[config.mk]
export PLATFORM = ihp-sg13g2
export DESIGN_NAME = fb_port_arbiter
export DESIGN_NICKNAME = d
export VERILOG_FILES = /design/src/rtl/fb_port_arbiter.sv
export SDC_FILE = /design/constraint.sdc
export NUM_CORES = 1
export LEC_CHECK = 0
export BUFFER_PORTS_ARGS = -buffer_cell sg13g2_buf_2
export CAP_MARGIN = 20
export CORE_MARGIN = 30
export CORE_UTILIZATION = 51
export CTS_CLUSTER_DIAMETER = 200
export DETAILED_ROUTE_END_ITERATION = 10
export PLACE_DENSITY = 0.78
export SYNTH_ARGS = -nofsm -noshare
export SYNTH_HDL_FRONTEND = slang
export SYNTH_SLANG_ARGS = --single-unit
[constraint.sdc]
create_clock -name clk25M -period 0.9 [get_ports clk25M]
set_input_delay 0.18 -clock clk25M [delete_from_list [all_inputs] [get_ports clk25M]]
set_output_delay 0.18 -clock clk25M [all_outputs]
set_load 0.01 [all_outputs]
[src/rtl/fb_port_arbiter.sv]
// Single-port framebuffer arbiter: display reads > clear sweep > buffered writer pixels.
// The clear engine is built only when FB_CLEAR_EN is defined.
module fb_port_arbiter #(
  parameter int AW         = 16,
  parameter int FIFO_DEPTH = 4
) (
  input  logic          clk25M,
  input  logic          reset_n,
  input  logic          disp_rd,
  input  logic [AW-1:0] disp_addr,
  output logic          disp_pix,
  input  logic          wr_valid,
  input  logic [AW-1:0] wr_addr,
  input  logic          wr_data,
  output logic          wr_ready,
  input  logic          clr_start,
  input  logic          clr_val,
  output logic          clr_busy,
  output logic          clr_done,
  output logic [AW-1:0] ram_addr,
  output logic          ram_we,
  output logic          ram_wd,
  input  logic          ram_q
);

  localparam int PW = (FIFO_DEPTH > 1) ? $clog2(FIFO_DEPTH) : 1;
  localparam logic [PW:0] FULL_COUNT = (PW+1)'(FIFO_DEPTH);

  logic [AW-1:0] fifo_addr [FIFO_DEPTH];
  logic          fifo_data [FIFO_DEPTH];
  logic [PW-1:0] rd_ptr;
  logic [PW-1:0] wr_ptr;
  logic [PW:0]   fifo_count;
  logic          fifo_empty;
  logic          push;
  logic          pop;

  logic          in_idle;
  logic          in_clear;
  logic          clr_slot;
  logic [AW-1:0] clr_ptr;
  logic          clr_fill;
  logic          disp_rd_q;

  assign fifo_empty = (fifo_count == '0);
  assign wr_ready   = (fifo_count != FULL_COUNT) && in_idle;
  assign push       = wr_valid && wr_ready;
  assign clr_slot   = !disp_rd && in_clear;
  assign pop        = !disp_rd && !in_clear && !fifo_empty;

`ifdef FB_CLEAR_EN
  typedef enum logic [1:0] {IDLE, DRAIN, CLEAR} state_t;

  localparam logic [AW-1:0] LAST_ADDR = '1;

  state_t        state;
  state_t        state_nxt;
  logic [AW-1:0] clr_ptr_nxt;
  logic          clr_fill_nxt;
  logic          clr_done_nxt;

  always_ff @(posedge clk25M or negedge reset_n) begin
    if (!reset_n) begin
      state    <= IDLE;
      clr_ptr  <= '0;
      clr_fill <= 1'b0;
      clr_done <= 1'b0;
    end else begin
      state    <= state_nxt;
      clr_ptr  <= clr_ptr_nxt;
      clr_fill <= clr_fill_nxt;
      clr_done <= clr_done_nxt;
    end
  end

  // The sweep only advances on cycles the display leaves free, so it never ends early.
  always_comb begin
    state_nxt    = state;
    clr_ptr_nxt  = clr_ptr;
    clr_fill_nxt = clr_fill;
    clr_done_nxt = 1'b0;
    case (state)
      IDLE: begin
        if (clr_start) begin
          clr_fill_nxt = clr_val;
          state_nxt    = DRAIN;
        end
      end
      DRAIN: begin
        if (fifo_empty) begin
          clr_ptr_nxt = '0;
          state_nxt   = CLEAR;
        end
      end
      CLEAR: begin
        if (!disp_rd) begin
          clr_ptr_nxt = clr_ptr + AW'(1);
          if (clr_ptr == LAST_ADDR) begin
            state_nxt    = IDLE;
            clr_done_nxt = 1'b1;
          end
        end
      end
      default: state_nxt = IDLE;
    endcase
  end

  assign in_idle  = (state == IDLE);
  assign in_clear = (state == CLEAR);
  assign clr_busy = (state != IDLE);
`else
  logic unused_clr;

  assign unused_clr = clr_start ^ clr_val;
  assign in_idle    = 1'b1;
  assign in_clear   = 1'b0;
  assign clr_ptr    = '0;
  assign clr_fill   = 1'b0;
  assign clr_busy   = 1'b0;
  assign clr_done   = 1'b0;
`endif

  always_ff @(posedge clk25M or negedge reset_n) begin
    if (!reset_n) begin
      for (int i = 0; i < FIFO_DEPTH; i++) begin
        fifo_addr[i] <= '0;
        fifo_data[i] <= 1'b0;
      end
      rd_ptr     <= '0;
      wr_ptr     <= '0;
      fifo_count <= '0;
    end else begin
      if (push) begin
        fifo_addr[wr_ptr] <= wr_addr;
        fifo_data[wr_ptr] <= wr_data;
        wr_ptr            <= wr_ptr + PW'(1);
      end
      if (pop) begin
        rd_ptr <= rd_ptr + PW'(1);
      end
      case ({push, pop})
        2'b10:   fifo_count <= fifo_count + (PW+1)'(1);
        2'b01:   fifo_count <= fifo_count - (PW+1)'(1);
        default: fifo_count <= fifo_count;
      endcase
    end
  end

  always_comb begin
    ram_addr = disp_addr;
    ram_we   = 1'b0;
    ram_wd   = 1'b0;
    if (disp_rd) begin
      ram_addr = disp_addr;
    end else if (clr_slot) begin
      ram_addr = clr_ptr;
      ram_we   = 1'b1;
      ram_wd   = clr_fill;
    end else if (pop) begin
      ram_addr = fifo_addr[rd_ptr];
      ram_we   = 1'b1;
      ram_wd   = fifo_data[rd_ptr];
    end
  end

  // ram_q belongs to the address presented last cycle, so qualify it with the delayed read flag.
  always_ff @(posedge clk25M or negedge reset_n) begin
    if (!reset_n) begin
      disp_rd_q <= 1'b0;
      disp_pix  <= 1'b0;
    end else begin
      disp_rd_q <= disp_rd;
      disp_pix  <= disp_rd_q ? ram_q : 1'b0;
    end
  end

endmodule

; Yosys cells after proc, flatten, opt, wreduce, memory -nomap -nowiden
; Index checks and enable logic that the tools add are counted.
[op_classes]
addsub = 4
n_lt_le_gt_ge = 3
n_eq_ne = 3
mux = 20
bitwise_logic = 2
n_reduce_logical = 7
[op_table]
columns = cell, n
row1 = 16-bit two-way mux, 5
row2 = 64-bit bitwise mux, 1
row3 = 16-bit binary-select mux with 2-bit select, 1
row4 = 16-bit demux with 2-bit select, 1
row5 = 1-bit two-way mux, 8
row6 = 3-bit greater-or-equal comparator (second input constant), 2
row7 = 2-bit inverter with 3-bit output, 2
row8 = 3-bit case mux with 2 select lines, 1
row9 = 2-bit by 1-bit adder with 2-bit output (second input constant), 2
row10 = 4-bit bitwise mux, 1
row11 = 3-bit by 1-bit adder with 3-bit output (second input constant), 1
row12 = 1-bit logical AND, 3
row13 = 3-bit zero test, 1
row14 = 3-bit by 1-bit < comparator with 1-bit output (second input constant), 1
row15 = 3-bit != test (second input constant), 1
row16 = 3-bit by 1-bit subtractor with 3-bit output (second input constant), 1
row17 = 1-bit binary-select mux with 2-bit select, 1
row18 = 1-bit demux with 2-bit select, 1
row19 = 2-bit by 1-bit equality test with 1-bit output (second input constant), 1
row20 = 2-bit equality test (second input constant), 1
row21 = 1-bit zero test, 2
row22 = 2-bit nonzero test, 1
[word_totals]
register_bits = 77
input_bits = 40
out_inout_bits = 22
wordCells = 52

; Depth between registers and ports, before layout
; Gate-level depths: netlist of the first run.
[logic_depth]
depth_word = 6
ltp_mapped = 6
mapped_depth_nobuf = 4

; Worst setup path after synthesis of the first run
; OpenSTA, ideal clock, no wires.
[synth_timing]
path_kind = reg2out
start = register rd_ptr[0]
end = output ram_addr[10]
arrival_ps = 800
required_ps = 720
setup_slack_ps = -80
path_stages_with_launch = 5
cell_sequence = dfrbpq_1 -> buf_4 -> buf_8 -> mux4_1 -> mux2_1
[synth_via]
elab_chain_cells = 6
[synth_lines]
columns = item, line
row1 = from (decl), 31  ; logic [PW-1:0] rd_ptr;
row2 = from (signal assigned), 139  ; rd_ptr <= rd_ptr + PW'(1);
row3 = 2-bit inverter with 3-bit output (not written as such), 160  ; ram_addr = fifo_addr[rd_ptr];
row4 = 16-bit binary-select mux with 2-bit select, 160
row5 = 16-bit two-way mux (not written as such) (2 in a row), 160
row6 = 16-bit two-way mux, 159  ; end else if (pop) begin
row7 = 16-bit two-way mux, 153  ; if (disp_rd) begin
row8 = to (decl), 20  ; output logic [AW-1:0] ram_addr,
; No other way between the ends. The select of a mux whose other input is x is not followed.

; Worst setup path in the final report of the first run
[layout_timing]
start = register rd_ptr[0]
end = output ram_addr[4]
; Same word-level chain as after synthesis.

==> results of run 1 <==
-- stage by stage --
stage	total power, mW	area [µm²]	hold slack [ns]	util, %	TNS (ns)
after CTS	14.9	8170	0.0286	63.3	-20.25
after global placement	12.1	7460	0.247	57.8	-3.08
after detailed placement	12.2	7460	0.246	57.8	-4.52
after floorplan	11.1	6790	0.212	-	-0.365
after global routing	15.6	8280	0.0196	64.2	-21.86
final	14.9	8280	0.0448	64.2	-16.63
-- logic make-up after synthesis --
kind of cell / after synthesis / synth area share [%]
multiplexers: 102 / 33.2
AND/OR/NAND/NOR: 20 / 2.89
flip-flops: 77 / 56.6
other: 1 / 0.109
XOR/XNOR: 5 / 1.09
buffers and inverters: 20 / 5.14
AO/OA/AOI/OAI: 7 / 0.953
-- registers in the layout (all words and copies together), names as in the netlist --
signal      count
wr_ptr          2
rd_ptr          2
fifo_data       4
disp_pix        1
fifo_addr      64
fifo_count      3
disp_rd_q       1
-- metal layers --
metal,up-vias,wire (µm)
Metal1,1182,-
Metal2,1046,6490
Metal3,30,5180
Metal4,0,148
Metal5,-,0
-- cell usage in the layout, fill, tap and decap left out, types with 4 or more instances in the layout --
cell	instances
mux2_1	71
buf_2	69
buf_8	38
inv_1	5
buf_1	35
mux4_1	17
xnor2_1	4
nand3_1	5
dfrbpq_2	4
dfrbpq_1	73
mux2_2	14
buf_4	4
-- power by group --
part / internal [mW] / total [mW] / switching [mW]
Clock: 1.49 / 2.40 / 0.913
Combinational: 3.33 / 4.97 / 1.64
Sequential: 6.97 / 7.58 / 0.610
-- cell type report --
type,count,share of cell area [%]
Tie cell,2,0.175
Timing Repair Buffer,120,17.2
Clock inverter,3,0.197
Clock buffer,28,5.70
Inverter,3,0.219
Multi-Input combinational cell,134,30.9
Sequential cell,77,45.6
-- how the worst min path moves through the flow --
stage | start | end | slack (ns) | cells after the start
after detailed placement | disp_rd_q | disp_pix | 0.25 | 1
final | reset_n | fifo_addr[27] | 0.04 | 1
after floorplan | disp_rd | disp_rd_q | 0.21 | 0
after global placement | disp_rd_q | disp_pix | 0.25 | 1
after CTS | reset_n | fifo_addr[27] | 0.03 | 1
after global routing | reset_n | fifo_addr[27] | 0.02 | 1
-- repair_timing --
item / CTS / global route
endpoints found under the hold margin: 1 / 0
setup buffers: 7 / 10
hold buffers: 1 / 0
resized for setup: 20 / 9
setup endpoints to repair: 79 / 90
pin swaps: 2 / 2
==> metrics.txt, run 1 <==
worst r2r path cells=7; Final nets=395; gr ovfl total=0; Global Route Usage Sum=5.32%; pwr dens=1800 nW/µm²; largest net degree at the start of global routing=17; Metal2 usage=13.1%; r2r setup slk=-0.17 ns; failing checks=fanout limit, setup timing; min Tclk post-route=1.30 ns; max incr delay on CP=0.23 ns; post-synthesis sequential element count=77; CP endpoint kind=output port; Num CTS Buffers=17; dpl ws=-0.112 ns; Clock Latency Late Sink=0.33 ns; ANT nets after route=0; Critical R2R Capture=fifo_addr[1]; Yosys top cell by area=dfrbpq_1; Setup violations, final=87; Clock transition at path regs=0.03 ns; share of layout cells above drive strength 1=37.9%; GPL Wtd Cong=0.507; RSZ-0062 raised after global routing=yes; CP max FO=4; end of the critical path=ram_addr[4]; Commonest cells post-synth=dfrbpq_1, mux2_1, mux4_1; VDD IR-drop max=0.0121 V; hpwl dp=8.89 mm; CTS tree=done; crit path DAT=1.12 ns; hold crit path type=primary input to asynchronous set/reset pin; area of the multi-input gates=2560 µm²; critical path, cell by cell=buf_4 > mux4_1 > mux2_1 > buf_2; WP data required=0.72 ns; family with the most delay on the worst path=multiplexers; Inserted Diodes=0; router iterations before antenna repair=4; via-per-instance ratio=6.15; Crit. Startpoint=rd_ptr[0]; Metal4 usage in global routing=0.0871%; first-pass GRT wire length=17.7 mm; status=finished with violations; fillers=586; slew at the pin closest to its max-slew limit=0.228 ns; Hold Vio Cnt, Final=0; Crit. path cell count=4; # rows=30; Final Max Tran Viols=0; kind of critical path=flop to output port; r2r startpoint=fifo_count[0]; Die Y=174 µm; type of origin of the critical path=flop; max-fanout violation count=1; clk_skew=0.00491 ns; synth unique cells=26; CTS max path bufs=2; P_leak=362 nW; Reg area=3780 µm²; Die Wd=174 µm; count of yosys warnings during synthesis=1; WP buf/inv=2; antenna violations before repair=0; CTS Sinks=77; core area=12900 µm²; tapcell count=0; top_reg_cell synth=dfrbpq_1; dpl cells=321; IO Pins=62; f_max=0.767 GHz; synth top area cells=dfrbpq_1, mux2_1, mux4_1; Synth top area share=56.6%; Initial Util=51.7%; WL final=11.8 mm; Die ar.=30400 µm²; CP max-delay cell=mux4_1; top-count cell post-synth=dfrbpq_1; Final Cycle Share=145%; CTS root buffer=buf_4; non-filler cells, final=367; Iteration-0 DRC Markers=159; via count of the first global-routing pass=2497; Avg Cell Area, Syn=28.7 µm²; drt wl/cell=32.2 µm; H-tree levels=4; total number of vias=2258; max-cap violation count=0; setup slack after layout=-0.403 ns; Slew Limit Headroom=90.9%; Synth Cell Area=6670 µm²; I/O Buffers=57; layer with the highest usage=Metal2; Area Overhead vs Synth=24.3%; Seq/Total Area, Yosys=56.6%; DRC viols=0; Post-Synthesis Cells=232; Metal3 Usage GRT=8.58%
No activity file was read; power rests on OpenSTA's default activity.
==> inputs of run 2 (changes only) <==
Settings changed: CTS_BUF_LIST from default to sg13g2_buf_8 sg13g2_buf_16.
==> metrics.txt, run 2 (same netlist as run 1, synthesis figures left out) <==
largest net degree at the start of global routing=17; IO Pins=62; r2r setup slk=-0.18 ns; Initial Util=51.7%; clk_skew=0.0123 ns; drt wl/cell=33.2 µm; ANT nets after route=0; hold crit path type=primary input to flop; Slew Limit Headroom=91.3%; Clock transition at path regs=0.03 ns; Comb pwr share=30.1%; CTS max path bufs=2; min Tclk post-route=1.26 ns; Inserted Diodes=0; Clock Latency Late Sink=0.30 ns; crit path DAT=1.08 ns; WL final=12.1 mm; dpl cells=321; Pint=13.0 mW; VDD IR-drop max=0.0127 V; total number of vias=2215; commonest non-fill, non-tap cell in the layout=dfrbpq_1; H-tree levels=4; kind of critical path=flop to output port; family with the most delay on the worst path=multiplexers; Metal4 WL post-DR=96 µm; # rows=30; Hold Vio Cnt, Final=0; CTS tree=done; first-pass GRT wire length=18.2 mm; Biggest register=fifo_addr; RSZ-0062 raised after global routing=yes; max reg flops=64; Metal2 Wirelength=6.76 mm; total negative setup slack=-14.81 ns; tapcell count=0; largest registers=fifo_addr: 64 flops, fifo_data: 4 flops, fifo_count: 3 flops; WP buf/inv=2; CP max FO=6; Die Wd=174 µm; via count of the first global-routing pass=2506; Clock Power Share=23.5%; max-cap violation count=0; slew at the pin closest to its max-slew limit=0.217 ns; setup slack after layout=-0.359 ns; non-filler cells, final=365; Post-CTS Hold Buffers=0; core area=12900 µm²; Area Overhead vs Synth=28.6%; share of layout cells above drive strength 1=37.3%; gr ovfl total=0; CTS Sinks=77; Final Max Tran Viols=0; register share of total power=46.4%; Final Cycle Share=140%; Die ar.=30400 µm²; dpl ws=-0.112 ns; critical path, cell by cell=buf_8 > mux4_1 > mux2_1 > buf_2; Final nets=393; P_leak=354 nW; CP endpoint kind=output port; Psw=3.41 mW; GPL Wtd Cong=0.507; Global Route Usage Sum=5.49%; Num CTS Buffers=17; WP data required=0.72 ns; f_max=0.794 GHz; CP max-delay cell=mux4_1; switching share of total power=20.8%; hpwl dp=8.89 mm; CTS root buffer=buf_8; Iteration-0 DRC Markers=124; Die Y=174 µm; router iterations before antenna repair=4; max-fanout violation count=1; via-per-instance ratio=6.07; routed wl Metal3=5.26 mm; type of origin of the critical path=flop; I/O Buffers=57; pwr dens=1910 nW/µm²; Setup violations, final=87; antenna violations before repair=0; most frequent cells in the layout=dfrbpq_1, mux2_1, buf_2, buf_1, buf_8; status=finished with violations; failing checks=fanout limit, setup timing; max incr delay on CP=0.24 ns; DRC viols=0
-- run 2: changes by cell type in the layout (fill, tap and decap cells not counted), sizes merged --
cell / previous run / this run
buf: 147 / 135
inv: 6 / 17
dlygate4sd3: 1 / 0
-- run 2: repair_timing --
action,4_1_cts,5_1_grt
resized for setup,21,4
pin swaps,5,1
setup buffers,12,6
endpoints found under the setup margin,84,90
-- run 2: power by group through the flow --
stage	registers [mW]	logic [mW]	clock network (mW)
floorplan	7.40	3.67	0
detailed placement	7.63	4.61	0
global route	7.73	5.28	4.02
global placement	7.56	4.52	0
CTS	7.61	4.91	3.89
finish	7.60	4.94	3.85
-- run 2: path summary, 6_finish.rpt --
kind	start	end	cells after the start
max in group asynchronous	reset_n	fifo_addr[37]	3
min reg2reg	disp_rd_q	disp_pix	1
min in group asynchronous	reset_n	fifo_addr[27]	1
max	rd_ptr[0]	ram_addr[11]	4
max reg2reg	fifo_count[1]	fifo_addr[0]	7
min	ram_q	disp_pix	2
-- run 2: layout make-up --
class / count / area [µm²]
timing repair buffer: 118 / 1380
fill: 566 / 4330
multi-input combinational: 134 / 2560
tie: 2 / 14.5
inverter: 3 / 18.1
clock buffer: 17 / 749
clock inverter: 14 / 76.2
sequential: 77 / 3780
-- run 2: routing by layer --
| layer | track usage [%] | vias to the layer above | share of wire (%) |
|---|---|---|---|
| Metal1 | - | 1186 | - |
| Metal3 | 8.76 | 12 | 43 |
| Metal4 | 0 | 0 | 0.79 |
| Metal2 | 13.7 | 1017 | 56 |
| Metal5 | 0 | - | 0 |
-- run 2: stage by stage --
step	hold WS (ns)	utilization [%]	power (mW)	cell area (µm²)
6_report	0.0334	66.4	16.4	8570
5_1_grt	0.0158	66.4	17.0	8570
4_1_cts	0.0129	66.0	16.4	8510
3_5_place_dp	0.246	57.8	12.2	7460
3_3_place_gp	0.247	57.8	12.1	7460
2_1_floorplan	0.212	-	11.1	6790
